`src/rtl/mips_mc_pkg.sv`:
```
// Shared types and encodings for the multicycle MIPS control FSM.
// Holds the state enum plus the opcode, funct and ALU-control constants.
package mips_mc_pkg;

  typedef enum logic [3:0] {
    S_FETCH    = 4'd0,
    S_DECODE   = 4'd1,
    S_MEMADR   = 4'd2,
    S_MEMREAD  = 4'd3,
    S_MEMWB    = 4'd4,
    S_MEMWRITE = 4'd5,
    S_EXECUTE  = 4'd6,
    S_ALUWB    = 4'd7,
    S_BRANCH   = 4'd8,
    S_ADDIEX   = 4'd9,
    S_ADDIWB   = 4'd10,
    S_JUMP     = 4'd11,
    S_TRAP     = 4'd12
  } state_t;

  localparam logic [5:0] OP_RTYPE = 6'b000000;
  localparam logic [5:0] OP_LW    = 6'b100011;
  localparam logic [5:0] OP_SW    = 6'b101011;
  localparam logic [5:0] OP_BEQ   = 6'b000100;
  localparam logic [5:0] OP_ADDI  = 6'b001000;
  localparam logic [5:0] OP_J     = 6'b000010;

  localparam logic [5:0] FN_ADD = 6'b100000;
  localparam logic [5:0] FN_SUB = 6'b100010;
  localparam logic [5:0] FN_AND = 6'b100100;
  localparam logic [5:0] FN_OR  = 6'b100101;
  localparam logic [5:0] FN_SLT = 6'b101010;

  localparam logic [2:0] ALU_ADD = 3'b010;
  localparam logic [2:0] ALU_SUB = 3'b110;
  localparam logic [2:0] ALU_AND = 3'b000;
  localparam logic [2:0] ALU_OR  = 3'b001;
  localparam logic [2:0] ALU_SLT = 3'b111;

  localparam logic [1:0] SRCB_REG    = 2'b00;
  localparam logic [1:0] SRCB_FOUR   = 2'b01;
  localparam logic [1:0] SRCB_IMM    = 2'b10;
  localparam logic [1:0] SRCB_IMM_SH = 2'b11;

  localparam logic [1:0] PC_ALU    = 2'b00;
  localparam logic [1:0] PC_ALUOUT = 2'b01;
  localparam logic [1:0] PC_JUMP   = 2'b10;

endpackage

```
`src/rtl/mips_multicycle_ctrl_alu_decoder.sv`:
```
// R-type funct decoder: maps funct to an ALU operation and flags unsupported codes.
module mips_alu_decoder
  import mips_mc_pkg::*;
#(
  parameter int FUNCT_W   = 6,
  parameter int ALUCTRL_W = 3
) (
  input  logic [FUNCT_W-1:0]   funct,
  output logic [ALUCTRL_W-1:0] alu_control,
  output logic                 funct_ok
);

  // NOTE: every output gets a default before the case so no latch is inferred.
  always_comb begin
    alu_control = ALU_ADD;
    funct_ok    = 1'b1;
    case (funct)
      FN_ADD:  alu_control = ALU_ADD;
      FN_SUB:  alu_control = ALU_SUB;
      FN_AND:  alu_control = ALU_AND;
      FN_OR:   alu_control = ALU_OR;
      FN_SLT:  alu_control = ALU_SLT;
      default: funct_ok    = 1'b0;
    endcase
  end

endmodule

```
`src/rtl/mips_multicycle_ctrl.sv`:
```
// Multicycle MIPS control FSM sharing one memory port with a mem_ready handshake.
// Define MIPS_MC_JUMP_EN to support the j instruction; otherwise j traps.
module mips_multicycle_ctrl
  import mips_mc_pkg::*;
#(
  parameter int OPCODE_W  = 6,
  parameter int FUNCT_W   = 6,
  parameter int ALUCTRL_W = 3
) (
  input  logic                 clk,
  input  logic                 rst_n,
  input  logic [OPCODE_W-1:0]  opcode,
  input  logic [FUNCT_W-1:0]   funct,
  input  logic                 zero,
  input  logic                 mem_ready,
  output logic                 iord,
  output logic                 mem_write,
  output logic                 ir_write,
  output logic                 reg_dst,
  output logic                 mem_to_reg,
  output logic                 reg_write,
  output logic                 alu_src_a,
  output logic [1:0]           alu_src_b,
  output logic [ALUCTRL_W-1:0] alu_control,
  output logic [1:0]           pc_src,
  output logic                 pc_en,
  output logic                 illegal,
  output logic [3:0]           state_o
);

  state_t state, next_state;

  logic [ALUCTRL_W-1:0] dec_alu_control;
  logic                 dec_funct_ok;
  logic                 mem_write_raw, ir_write_raw, reg_write_raw;
  logic                 pc_write, branch;

  mips_alu_decoder #(
    .FUNCT_W   (FUNCT_W),
    .ALUCTRL_W (ALUCTRL_W)
  ) u_alu_decoder (
    .funct       (funct),
    .alu_control (dec_alu_control),
    .funct_ok    (dec_funct_ok)
  );

  // NOTE: sequential state uses non-blocking assignment so all flops update together.
  always_ff @(posedge clk or negedge rst_n) begin
    if (!rst_n) state <= S_FETCH;
    else        state <= next_state;
  end

  always_comb begin
    next_state    = state;
    iord          = 1'b0;
    mem_write_raw = 1'b0;
    ir_write_raw  = 1'b0;
    reg_dst       = 1'b0;
    mem_to_reg    = 1'b0;
    reg_write_raw = 1'b0;
    alu_src_a     = 1'b0;
    alu_src_b     = SRCB_REG;
    alu_control   = ALU_ADD;
    pc_src        = PC_ALU;
    pc_write      = 1'b0;
    branch        = 1'b0;

    case (state)
      S_FETCH: begin
        alu_src_b    = SRCB_FOUR;
        ir_write_raw = mem_ready;
        pc_write     = mem_ready;
        if (mem_ready) next_state = S_DECODE;
      end
      S_DECODE: begin
        // ALU precomputes PC + (imm<<2) so BRANCH only has to compare.
        alu_src_b = SRCB_IMM_SH;
        case (opcode)
          OP_LW, OP_SW: next_state = S_MEMADR;
          OP_RTYPE:     next_state = S_EXECUTE;
          OP_BEQ:       next_state = S_BRANCH;
          OP_ADDI:      next_state = S_ADDIEX;
`ifdef MIPS_MC_JUMP_EN
          OP_J:         next_state = S_JUMP;
`endif
          default:      next_state = S_TRAP;
        endcase
      end
      S_MEMADR: begin
        alu_src_a  = 1'b1;
        alu_src_b  = SRCB_IMM;
        next_state = (opcode == OP_LW) ? S_MEMREAD : S_MEMWRITE;
      end
      S_MEMREAD: begin
        iord = 1'b1;
        if (mem_ready) next_state = S_MEMWB;
      end
      S_MEMWB: begin
        mem_to_reg    = 1'b1;
        reg_write_raw = 1'b1;
        next_state    = S_FETCH;
      end
      S_MEMWRITE: begin
        iord          = 1'b1;
        mem_write_raw = mem_ready;
        if (mem_ready) next_state = S_FETCH;
      end
      S_EXECUTE: begin
        alu_src_a   = 1'b1;
        alu_control = dec_alu_control;
        next_state  = dec_funct_ok ? S_ALUWB : S_TRAP;
      end
      S_ALUWB: begin
        reg_dst       = 1'b1;
        reg_write_raw = 1'b1;
        next_state    = S_FETCH;
      end
      S_BRANCH: begin
        alu_src_a   = 1'b1;
        alu_control = ALU_SUB;
        pc_src      = PC_ALUOUT;
        branch      = 1'b1;
        next_state  = S_FETCH;
      end
      S_ADDIEX: begin
        alu_src_a  = 1'b1;
        alu_src_b  = SRCB_IMM;
        next_state = S_ADDIWB;
      end
      S_ADDIWB: begin
        reg_write_raw = 1'b1;
        next_state    = S_FETCH;
      end
`ifdef MIPS_MC_JUMP_EN
      S_JUMP: begin
        pc_src     = PC_JUMP;
        pc_write   = 1'b1;
        next_state = S_FETCH;
      end
`endif
      S_TRAP:  next_state = S_TRAP;
      default: next_state = S_TRAP;
    endcase
  end

  // Strobes are also masked by rst_n so FETCH's mem_ready gating cannot fire during reset.
  assign mem_write = mem_write_raw & rst_n;
  assign ir_write  = ir_write_raw & rst_n;
  assign reg_write = reg_write_raw & rst_n;
  assign pc_en     = (pc_write | (branch & zero)) & rst_n;
  assign illegal   = (state == S_TRAP);
  assign state_o   = state;

endmodule

```
`config.mk`:
```
export PLATFORM = ihp-sg13g2
export DESIGN_NAME = mips_multicycle_ctrl
export DESIGN_NICKNAME = d
export VERILOG_FILES = /design/src/rtl/mips_mc_pkg.sv /design/src/rtl/mips_multicycle_ctrl_alu_decoder.sv /design/src/rtl/mips_multicycle_ctrl.sv
export SDC_FILE = /design/constraint.sdc
export NUM_CORES = 1
export LEC_CHECK = 0
export ABC_CLOCK_PERIOD_IN_PS = 1050
export BUFFER_PORTS_ARGS = -buffer_cell sg13g2_buf_2
export CELL_PAD_IN_SITES_DETAIL_PLACEMENT = 0
export CELL_PAD_IN_SITES_GLOBAL_PLACEMENT = 1
export CORE_AREA = 25 25 88 91
export CTS_CLUSTER_SIZE = 4
export DETAILED_ROUTE_END_ITERATION = 10
export DIE_AREA = 0 0 113 116
export MAX_ROUTING_LAYER = Metal4
export PLACE_DENSITY = 0.68
export REMOVE_ABC_BUFFERS = 1
export SYNTH_ARGS = -nofsm -noshare
export SYNTH_HDL_FRONTEND = slang
export SYNTH_SLANG_ARGS = --single-unit
```
`constraint.sdc`:
```
create_clock -name clk -period 1.05 [get_ports clk]
set_input_delay 0.2625 -clock clk [delete_from_list [all_inputs] [get_ports clk]]
set_output_delay 0.2625 -clock clk [all_outputs]
set_load 0.02 [all_outputs]
```
# Word level (Yosys, flattened, before mapping)
# Index checks and enable logic that the tools add are counted.
dict set report totals {
  ff_bits 4
  output_inout_bits 20
  elab_cells 60
}
dict set report classes {
  eq_ne 23
  muxes 20
  bitwise 6
  n_reduce_logical 10
}
# operator count
set ops {}
lappend ops {{$eq 6x6->1 const B} 7}
lappend ops {{$pmux 4 s8} 1}
lappend ops {{$eq 4x3->1 const B} 4}
lappend ops {{$eq 4x4->1 const B} 4}
lappend ops {{$mux 4} 4}
lappend ops {{$pmux 4 s4} 1}
lappend ops {{$pmux 3 s4} 1}
lappend ops {{$mux 1} 10}
lappend ops {{$eq 4x2->1 const B} 2}
lappend ops {{$reduce_or 4->1} 2}
lappend ops {{$eq 6x3->1 const B} 1}
lappend ops {{$eq 6x4->1 const B} 1}
lappend ops {{$logic_not 6->1} 1}
lappend ops {{$ne 2x2->1 const B} 3}
lappend ops {{$pmux 2 s3} 1}
lappend ops {{$pmux 3 s2} 1}
lappend ops {{$reduce_or 2->1} 3}
lappend ops {{$and 1x1->1} 5}
lappend ops {{$reduce_or 5->1} 1}
lappend ops {{$eq 4x1->1 const B} 1}
lappend ops {{$logic_not 4->1} 1}
lappend ops {{$mux 3} 1}
lappend ops {{$reduce_and 3->1} 1}
lappend ops {{$reduce_or 3->1} 1}
lappend ops {{$or 1x1->1} 1}

# Logic depth before layout (Yosys ltp)
# Gate-level depths: netlist of run 1.
dict set report depth {
  word_depth 5
  depth_mapped 6
  ltp_nobuf 5
}

# Hierarchy
# From an unflattened synthesis of run 1, not the netlist that was laid out.
dict set report hier_totals {
  cells_unflattened 104
  hier_area_um2 1161.1
}
# module instances cells_per_inst area_each_um2
set by_module_without_submodules {}
lappend by_module_without_submodules {mips_multicycle_ctrl 1 90 1030.5}
lappend by_module_without_submodules {mips_alu_decoder 1 14 130.6}

# Least setup slack after synthesis of run 1
# OpenSTA, ideal clock, no wires.
dict set report synth_timing {
  kind {register to output}
  startpoint {register state[2] (netlist: state_o[2])}
  endpoint {output reg_write}
  arrival_ps 950
  slack_ps -162
  path_stages_with_launch 5
  path_cell_list {dfrbpq_1 -> nand2b_1 -> nor3_1 -> nor2b_1 -> nor2b_1}
}
dict set report synth_via {
  elab_chain_cells 4
  word_cells_on_any_way 6
  cone_classes {3 x eq/ne; 1 x mux; 1 x bitwise; 1 x reduce/logical}
}
# element line_no
set synth_rtl {}
lappend synth_rtl {{start: declaration} mips_multicycle_ctrl.sv:31} ;# state_t state, next_state;
lappend synth_rtl {{start signal: assignment} mips_multicycle_ctrl.sv:50} ;# else state <= next_state;
lappend synth_rtl {{$eq 4x4->1 or $eq 4x3->1 (tied branches)} mips_multicycle_ctrl.sv:68} ;# case (state)
lappend synth_rtl {{$reduce_or 3->1 (no source line) *} n/a}
lappend synth_rtl {{$mux 1 *} mips_multicycle_ctrl.sv:68}
lappend synth_rtl {{$and 1x1->1 *} mips_multicycle_ctrl.sv:149} ;# assign reg_write = reg_write_raw & rst_n;
lappend synth_rtl {{end: declaration} mips_multicycle_ctrl.sv:21} ;# output logic reg_write,
# Every way passes the cells marked *; elsewhere a longest branch is shown, timed or not.

# Final worst setup path of run 1
dict set report layout_timing {
  startpoint {register state[2] (netlist: state_o[2])}
  endpoint {output pc_en}
}
dict set report layout_via {
  elab_chain_cells 5
  word_cells_on_any_way 7
  cone_classes {1 x eq/ne; 2 x mux; 3 x bitwise; 1 x reduce/logical}
}
# element line_no
set layout_rtl {}
lappend layout_rtl {{$eq 4x4->1} mips_multicycle_ctrl.sv:68}
lappend layout_rtl {{$mux 1} mips_multicycle_ctrl.sv:68}
lappend layout_rtl {{$and 1x1->1} mips_multicycle_ctrl.sv:150} ;# assign pc_en = (pc_write | (branch & zero)) & rst_n;
lappend layout_rtl {{$or 1x1->1 *} mips_multicycle_ctrl.sv:150}
lappend layout_rtl {{$and 1x1->1 *} mips_multicycle_ctrl.sv:150}
lappend layout_rtl {{end: declaration} mips_multicycle_ctrl.sv:26} ;# output logic pc_en,
# Marked as above.

==> impl_metrics.env, run 1 <==
export IMPL_fin_hold_ws_ns=0.408
export IMPL_nNetsFinal=177
export IMPL_antenna_left=0
export IMPL_wire_per_inst_um=24.1
export IMPL_clkPwrFrac_pct=4.6
export IMPL_netlist_instances=97
export IMPL_status="finished, violations left"
export IMPL_place_hpwl_mm=3.00
export IMPL_seq_area_frac_synth_pct=17.4
export IMPL_p_total_mw=2.14
export IMPL_grt_max_degree=9
export IMPL_setup_ws_ns=-0.106
export IMPL_hold_buffers=0
export IMPL_fin_crit_sh_pct=110
export IMPL_setup_violations=13
export IMPL_synth_top_cell_by_area="dfrbpq_1"
export IMPL_maxSlewHeadroom_pct=94.3
export IMPL_cp_start_kind="flip-flop"
export IMPL_switchingPower_mw=0.936
export IMPL_cp_max_fo=3
export IMPL_grt_total_usage_pct=5.35
export IMPL_num_vias=853
export IMPL_rr_worst_depth=6
export IMPL_drive_gt1_share_pct=51.6
export IMPL_cts_htree_levels=1
export IMPL_clkLatencyLatePin_ns=0.14
export IMPL_required_ns=0.79
export IMPL_r2r_slack_ns=0.07
export IMPL_drv_cap=0
export IMPL_critPathSlowestCell="dfrbpq_2"
export IMPL_finClkSkew_ns=0.00257
export IMPL_cts_tree="done"
export IMPL_insertedDiodeCount=0
export IMPL_yosysMostFrequentCell="nor3_1"
export IMPL_wl_mm=3.84
export IMPL_p_sw_share_pct=43.7
export IMPL_ir_worst_vdd_uv=8740
export IMPL_drt_vias_per_instance=5.36
export IMPL_drv_fanout=0
export IMPL_cp_endpoint="pc_en"
export IMPL_initial_utilization_pct=28.1
export IMPL_numCtsBuffers=3
export IMPL_synth_ff_type="dfrbpq_1"
export IMPL_yosys_top_cells_count="nor3_1 (11), o21ai_1 (9), a21oi_1 (8), nand2_1 (8), nor2_1 (8)"
export IMPL_antenna_found_initial=0
export IMPL_cpPeakStageDelay_ns=0.20
export IMPL_p_per_area_nw_per_um2=1140
export IMPL_p_int_mw=1.20
export IMPL_drtIter0Drc=43
export IMPL_rsz0062_at_grt="true"
export IMPL_ioPinCount=36
export IMPL_synthTopCellsByArea="dfrbpq_1 (17%), nor3_1 (8.9%), o21ai_1 (7.3%)"
export IMPL_post_synth_num_cell_types=30
export IMPL_max_freq_ghz=0.865
export IMPL_critPathCaptureType="primary output"
export IMPL_worstSetupPathType="flip-flop to primary output"
export IMPL_clock_sinks=4
export IMPL_critPathArrivalTime_ns=0.89
export IMPL_rows=17
export IMPL_die_w_um=113
export IMPL_path_cells="buf_2, nor3_2, buf_1, and3_1, buf_8"
export IMPL_seq_power_share_pct=18.0
export IMPL_route_detailed_drc=0
export IMPL_fp_dieH_um=116
export IMPL_r2r_end="state_o[0]$_DFFE_PN0P_"
export IMPL_grt_ovfl_total=0
export IMPL_dr_pass1_iters=4
export IMPL_core_area_um2=4010
export IMPL_timing_rr_start="state_o[0]$_DFFE_PN0P_"
export IMPL_syn_cell_area_um2=1120
export IMPL_fillerInstances=276
export IMPL_total_leakage_power_nw=143
export IMPL_well_tap_count=0
export IMPL_portBuffers=34
export IMPL_grt_pass1_wl_mm=5.72
export IMPL_grt_pass1_vias=938
export IMPL_crit_start="state_o[2]$_DFFE_PN0P_"
export IMPL_worstHoldPathType="flip-flop to flip-flop"
export IMPL_tightest_slew_ns=0.143
export IMPL_violations="setup timing"
export IMPL_area_growth_pct=66.1
export IMPL_synth_top_area_share_pct=17.4
export IMPL_finalWorstPathRequiredPeriod_ns=1.16
export IMPL_syn_area_per_cell_um2=11.6
export IMPL_largest_reg_flops=4
export IMPL_whs_path_depth=3
export IMPL_hold_violations=0
export IMPL_drv_slew=0
export IMPL_combPwrFrac_pct=77.3
export IMPL_clockBufferDepth=2
export IMPL_fp_dieArea_um2=13100
export IMPL_cts_clk_slew_worst_paths_ns=0.04
export IMPL_place_congestion=0.691
export IMPL_yosysWarnings=1
export IMPL_cts_root_buf="buf_2"
export IMPL_synth_seq_cells=4
-- power groups by stage --
stage / Combinational [mW] / Clock (mW) / Sequential, mW
after CTS: 1.46 / 0.0988 / 0.386
after floorplan: 0.551 / 0 / 0.470
after detailed placement: 1.15 / 0 / 0.369
final: 1.65 / 0.0991 / 0.386
after global placement: 1.15 / 0 / 0.366
after global routing: 1.78 / 0.109 / 0.395
-- cell type report --
type	instances	area (um^2)	share of cell area, %
clock buffers	3	27.2	1.46
flip-flops and latches	4	203	10.9
tie cells	1	7.26	0.388
inverters	7	45.4	2.43
repair buffers	65	691	37.0
multi-input cells	79	894	47.9
-- what timing repair did --
action | CTS | global route
pin swaps | 8 | 8
gates resized for setup | 27 | 20
endpoints found under the setup margin | 15 | 18
setup buffers | 10 | 6
-- worst max-delay path: cells and delay by family, from the launching register on --
| kind | cells | cell delay [ns] |
|---|---|---|
| buffers and inverters | 3 | 0.28 |
| and+or+nand+nor | 2 | 0.27 |
| DFF | 1 | 0.20 |
-- layer usage --
metal	up-vias	routed length (um)	global-route usage (%)
Metal4	0	78	0
Metal2	373	1960	8.61
Metal1	464	-	-
Metal5	-	0	-
Metal3	16	1800	7.00
-- placed cells by master, fill, tap and decap left out --
cell,n
and3_1,1
nand2b_2,2
mux2_1,3
o21ai_1,9
nor4_2,2
inv_2,4
a22oi_1,2
nand2_1,5
a221oi_1,1
nor3_1,5
a21oi_2,2
xor2_1,1
tielo,1
nand3_1,3
dfrbpq_2,4
nor2_1,2
buf_2,39
nand2_2,3
a21oi_1,6
or2_1,3
nor3_2,8
buf_1,19
xnor2_1,1
and3_2,1
inv_1,3
nand4_1,2
buf_8,9
a21o_1,2
nor2_2,7
buf_4,1
nor4_1,1
nand2b_1,2
nor2b_1,5
-- per-stage QoR --
| step | cells | TNS [ns] | utilization [%] | setup WS, ns | cell area (um^2) |
|---|---|---|---|---|---|
| 2_1_floorplan | 91 | -0.588 | - | -0.255 | 1030 |
| 4_1_cts | 157 | -0.508 | 43.9 | -0.0932 | 1760 |
| 5_1_grt | 159 | -1.28 | 46.6 | -0.151 | 1870 |
| 3_5_place_dp | 144 | -0.0329 | 37.1 | -0.0269 | 1490 |
| 6_report | 159 | -0.483 | 46.6 | -0.106 | 1870 |
| 3_3_place_gp | 144 | -0.0178 | 37.1 | -0.0178 | 1490 |
-- worst min-delay path by stage --
stage | endpoint | from
CTS | state_o[3]$_DFFE_PN0P_ | state_o[2]$_DFFE_PN0P_
detailed placement | state_o[3]$_DFFE_PN0P_ | state_o[2]$_DFFE_PN0P_
finish | state_o[3]$_DFFE_PN0P_ | state_o[2]$_DFFE_PN0P_
global placement | state_o[3]$_DFFE_PN0P_ | state_o[3]$_DFFE_PN0P_
floorplan | state_o[0]$_DFFE_PN0P_ | rst_n
global route | state_o[3]$_DFFE_PN0P_ | state_o[2]$_DFFE_PN0P_
-- kinds of logic (layout without fill, tap and decap cells) --
kind of cell,Yosys count,after routing,share of synthesized area (%)
simple gates,52,52,43.7
xor+xnor,2,2,2.58
flops,4,4,17.4
mux,3,3,4.84
buf+inv,13,75,11.6
compound gates,22,22,19.2
other cells,1,1,0.645
(Power assumes the default switching activity.)
==> inputs of run 2 (changes only) <==
Settings changed: GPL_TIMING_DRIVEN set to 0.
==> run 2 against run 1 <==
Highest routed layer unchanged. Register-to-register slack lost 0.04 ns. Critical endpoint is now reg_write. Count of clock-buffer cells in the layout is the same. Largest cell class unchanged. Combinational power grew 5%. Largest power group unchanged. The flow still finishes with violations (setup timing).
==> impl_metrics.env, run 2 (same netlist as run 1, synthesis figures left out) <==
export IMPL_hold_buffers=0
export IMPL_cts_tree="done"
export IMPL_setup_ws_ns=-0.159
export IMPL_drv_slew=0
export IMPL_drt_vias_per_instance=5.49
export IMPL_numCtsBuffers=3
export IMPL_total_leakage_power_nw=144
export IMPL_p_total_mw=2.19
export IMPL_hold_violations=0
export IMPL_critPathSlowestCell="dfrbpq_2"
export IMPL_place_hpwl_mm=2.93
export IMPL_well_tap_count=0
export IMPL_die_w_um=113
export IMPL_wire_per_inst_um=25.5
export IMPL_clock_sinks=4
export IMPL_grt_total_usage_pct=5.56
export IMPL_grt_pass1_wl_mm=5.93
export IMPL_cp_max_fo=3
export IMPL_wl_mm=3.98
export IMPL_insertedDiodeCount=0
export IMPL_layout_commonest_cell="buf_2"
export IMPL_cts_root_buf="buf_2"
export IMPL_path_cells="buf_8, nand2b_1, buf_2, nor2_2, o21ai_1, nor2b_1, nor2b_1, buf_2"
export IMPL_drtIter0Drc=42
export IMPL_fp_dieArea_um2=13100
export IMPL_final_cell_mix="buf_2 (39), buf_1 (15), o21ai_1 (9), buf_8 (9)"
export IMPL_antenna_left=0
export IMPL_setup_violations=12
export IMPL_r2r_slack_ns=0.03
export IMPL_rr_worst_depth=8
export IMPL_clockBufferDepth=2
export IMPL_largest_reg_flops=4
export IMPL_r2r_end="state_o[1]$_DFFE_PN0P_"
export IMPL_status="finished, violations left"
export IMPL_dr_pass1_iters=4
export IMPL_finClkSkew_ns=0.00169
export IMPL_cpPeakStageDelay_ns=0.20
export IMPL_timing_rr_start="state_o[1]$_DFFE_PN0P_"
export IMPL_rsz0062_at_grt="true"
export IMPL_max_freq_ghz=0.827
export IMPL_drv_fanout=0
export IMPL_fin_hold_ws_ns=0.355
export IMPL_violations="setup timing"
export IMPL_drive_gt1_share_pct=48.7
export IMPL_route_detailed_drc=0
export IMPL_ir_worst_vdd_uv=8180
export IMPL_core_area_um2=4010
export IMPL_fp_dieH_um=116
export IMPL_tns_ns=-1.01
export IMPL_maxSlewHeadroom_pct=93.1
export IMPL_grt_max_degree=9
export IMPL_fin_crit_sh_pct=115
export IMPL_nNetsFinal=174
export IMPL_cts_clk_slew_worst_paths_ns=0.03
export IMPL_clkLatencyLatePin_ns=0.13
export IMPL_grt_pass1_vias=899
export IMPL_critPathArrivalTime_ns=0.95
export IMPL_worstHoldPathType="input pin to async pin"
export IMPL_rows=17
export IMPL_tightest_slew_ns=0.173
export IMPL_fillerInstances=264
export IMPL_grt_ovfl_total=0
export IMPL_place_congestion=0.701
export IMPL_critPathCaptureType="primary output"
export IMPL_cts_htree_levels=1
export IMPL_drv_cap=0
export IMPL_worstSetupPathType="flip-flop to primary output"
export IMPL_portBuffers=34
export IMPL_initial_utilization_pct=28.1
export IMPL_antenna_found_initial=0
export IMPL_p_per_area_nw_per_um2=1160
export IMPL_pre_cts_slack_ns=-0.428
export IMPL_cp_start_kind="flip-flop"
export IMPL_ioPinCount=36
export IMPL_area_growth_pct=67.1
export IMPL_required_ns=0.79
export IMPL_finalWorstPathRequiredPeriod_ns=1.21
export IMPL_num_vias=857
-- run 2: changes by cell type in the layout (fill, tap and decap cells not counted), moves of 2 or more --
cell	change
nor2_1	+2
inv_8	+2
nor2_2	-2
buf_1	-4
a21oi_2	-2
a21oi_1	+2
inv_2	-3
-- run 2: final cells by class --
| cell class | instances | area, um^2 | share of cell area, % |
|---|---|---|---|
| Clock buffer | 3 | 27.2 | 1.45 |
| Tie cell | 1 | 7.26 | 0.386 |
| Timing Repair Buffer | 62 | 708 | 37.6 |
| Multi-Input combinational cell | 79 | 871 | 46.3 |
| Inverter | 7 | 65.3 | 3.47 |
| Sequential cell | 4 | 201 | 10.7 |
-- run 2: metrics by stage --
stage / std cells / util [%] / area, um^2
2_1_floorplan: 91 / - / 1030
3_3_place_gp: 125 / 33.5 / 1340
3_5_place_dp: 134 / 35.1 / 1410
4_1_cts: 151 / 44.4 / 1780
5_1_grt: 156 / 46.9 / 1880
6_report: 156 / 46.9 / 1880
-- run 2: report_power, final --
group          internal (mW)  switching [mW]  total, mW
Combinational          0.854           0.872       1.73
Clock                 0.0556          0.0345     0.0902
Sequential             0.324          0.0476      0.371
-- run 2: worst max path at each step --
stage                                       from        end  slack, ns
after detailed placement  state_o[3]$_DFFE_PN0P_  reg_write      -0.43
after floorplan           state_o[2]$_DFFE_PN0P_  reg_write      -0.26
after global placement    state_o[3]$_DFFE_PN0P_  reg_write      -0.28
final                     state_o[3]$_DFFE_PN0P_  reg_write      -0.16
after CTS                 state_o[3]$_DFFE_PN0P_  reg_write      -0.15
after global routing      state_o[3]$_DFFE_PN0P_  reg_write      -0.27
-- run 2: what timing repair did --
action,4_1_cts,5_1_grt
resized for setup,43,12
setup endpoints to repair,17,17
pin swaps,7,6
setup buffers,16,8
-- run 2: worst max-delay path: cells and delay by family (launching register included) --
family                 cells  cell delay [ns]
and+or+nand+nor            4             0.27
AOI/OAI and AO/OA          1             0.06
DFF                        1             0.20
buffers and inverters      3             0.29
-- run 2: per-layer routing --
| layer | up-vias | wire length (um) | global-route usage [%] |
|---|---|---|---|
| Metal1 | 461 | - | - |
| Metal2 | 392 | 2170 | 9.88 |
| Metal3 | 4 | 1800 | 6.55 |
| Metal4 | 0 | 9 | 0 |
| Metal5 | - | 0 | - |
==> inputs of run 3 (changes only) <==
Settings changed: RECOVER_POWER set to 25.
==> run 3 against run 2 <==
The flow still finishes with violations (setup timing). Worst setup slack worse by 0.0017 ns. Hold slack improved by 0.067 ns. Design area about the same. Clock skew about the same. Non-clock buffer count stayed put. Sequential power about the same. Fmax shrank 0.14%. Wire length decreased by 0.25%. Largest power group unchanged. Register-to-register slack about the same.
==> impl_metrics.env, run 3 (same netlist as run 1, synthesis figures left out) <==
export IMPL_portBuffers=34
export IMPL_die_w_um=113
export IMPL_cts_root_buf="buf_2"
export IMPL_cp_max_fo=5
export IMPL_antenna_left=0
export IMPL_fp_dieArea_um2=13100
export IMPL_core_area_um2=4010
export IMPL_numCtsBuffers=3
export IMPL_ioPinCount=36
export IMPL_grt_pass1_wl_mm=5.93
export IMPL_critPathCaptureType="primary output"
export IMPL_fp_dieH_um=116
export IMPL_clkLatencyLatePin_ns=0.13
export IMPL_fin_hold_ws_ns=0.422
export IMPL_fin_crit_sh_pct=115
export IMPL_rows=17
export IMPL_place_hpwl_mm=2.93
export IMPL_tightest_slew_ns=0.173
export IMPL_hold_violations=0
export IMPL_finClkSkew_ns=0.00169
export IMPL_final_area_um2=1880
export IMPL_grt_pass1_vias=899
export IMPL_p_per_area_nw_per_um2=1160
export IMPL_rsz0062_at_grt="true"
export IMPL_ir_worst_vdd_uv=8190
export IMPL_worstSetupPathType="flip-flop to primary output"
export IMPL_cpPeakStageDelay_ns=0.20
export IMPL_rr_worst_depth=8
export IMPL_worst_path_buf_inv=3
export IMPL_grt_ovfl_total=0
export IMPL_place_congestion=0.701
export IMPL_well_tap_count=0
export IMPL_wire_per_inst_um=25.5
export IMPL_status="finished, violations left"
export IMPL_critPathArrivalTime_ns=0.95
export IMPL_cts_tree="done"
export IMPL_critPathMostFrequentCell="nor2b_1"
export IMPL_route_detailed_drc=0
export IMPL_finalWorstPathRequiredPeriod_ns=1.21
export IMPL_path_cells="buf_8, inv_1, nor2_2, o21ai_1, nor2b_1, nor2b_1, buf_2"
export IMPL_crit_family="buffers and inverters"
export IMPL_violations="setup timing"
export IMPL_drv_fanout=0
export IMPL_final_util_pct=46.8
export IMPL_grt_total_usage_pct=5.56
export IMPL_total_leakage_power_nw=144
export IMPL_cts_clk_slew_worst_paths_ns=0.03
export IMPL_wl_mm=3.97
export IMPL_grt_max_degree=9
export IMPL_layout_commonest_cell="buf_2"
export IMPL_worstHoldPathType="input pin to flip-flop"
export IMPL_setup_ws_ns=-0.160
export IMPL_drtIter0Drc=42
export IMPL_drv_cap=0
export IMPL_drt_vias_per_instance=5.47
export IMPL_drive_gt1_share_pct=48.1
export IMPL_drv_slew=0
export IMPL_cts_htree_levels=1
export IMPL_nNetsFinal=174
export IMPL_setup_violations=12
export IMPL_required_ns=0.79
export IMPL_critPathSlowestCell="dfrbpq_1"
export IMPL_cp_depth=7
export IMPL_final_cell_mix="buf_2 (38), buf_1 (16), o21ai_1 (9), buf_8 (9)"
export IMPL_whs_path_depth=3
export IMPL_cp_start_kind="flip-flop"
export IMPL_clockBufferDepth=2
export IMPL_dr_pass1_iters=4
export IMPL_largest_reg_flops=4
export IMPL_placed_cell_area_um2=1410
export IMPL_num_vias=853
export IMPL_max_freq_ghz=0.826
export IMPL_antenna_found_initial=0
export IMPL_initial_utilization_pct=28.1
export IMPL_clock_sinks=4
export IMPL_insertedDiodeCount=0
export IMPL_maxSlewHeadroom_pct=93.1
export IMPL_area_growth_pct=66.9
run 3: cell types whose count changed in the layout (fill, tap and decap cells not counted):
cell	change
buf_2	-1
buf_1	+1
run 3: through the flow:
stage	cells	total power, mW	setup slack (ns)	setup TNS (ns)
finish	156	2.18	-0.160	-1.01
global route	156	2.33	-0.266	-2.09
CTS	151	2.04	-0.154	-1.06
detailed placement	134	1.45	-0.428	-2.42
global placement	125	1.38	-0.282	-1.66
floorplan	91	1.02	-0.255	-0.588
run 3: layer usage:
metal   part of all wire (%)  up-vias  GRT usage, %  wire [um]
Metal1                     -      461             -          -
Metal2                    55      384          9.88       2170
Metal3                    45        8          6.55       1790
Metal5                     0        -             -          0
Metal4                  0.50        0             0         20
run 3: area by class of cell:
type / count / area [um^2]
clock buffers: 3 / 27.2
fillers: 265 / 2130
inverters: 7 / 65.3
multi-input cells: 79 / 871
flip-flops and latches: 4 / 201
tie cells: 1 / 7.26
repair buffers: 62 / 706
run 3: repair_timing:
item | CTS | global route
pin swaps | 7 | 6
resized for setup | 43 | 12
hold buffers | 0 | 0
endpoints found under the setup margin | 17 | 17
setup buffers | 16 | 8
run 3: report_power, final:
part           internal, mW  switching (mW)
Sequential            0.324          0.0486
Combinational         0.854           0.867
Clock                0.0556          0.0345
run 3: tightest hold or removal path: stages:
cell      delay (ns)
buf_2           0.07
a221oi_1        0.09
o21ai_1         0.08
run 3: path summary, 6_finish.rpt:
path / from / to / slack [ns]
worst max-delay path: state_o[0]$_DFFE_PN0P_ / reg_write / -0.16
worst min-delay path: opcode[4] / state_o[2]$_DFFE_PN0P_ / 0.42
worst max register to register: state_o[1]$_DFFE_PN0P_ / state_o[1]$_DFFE_PN0P_ / 0.03
worst min register to register: state_o[2]$_DFFE_PN0P_ / state_o[1]$_DFFE_PN0P_ / 0.46
max in group asynchronous: rst_n / state_o[0]$_DFFE_PN0P_ / 0.60
min in group asynchronous: rst_n / state_o[2]$_DFFE_PN0P_ / 0.43
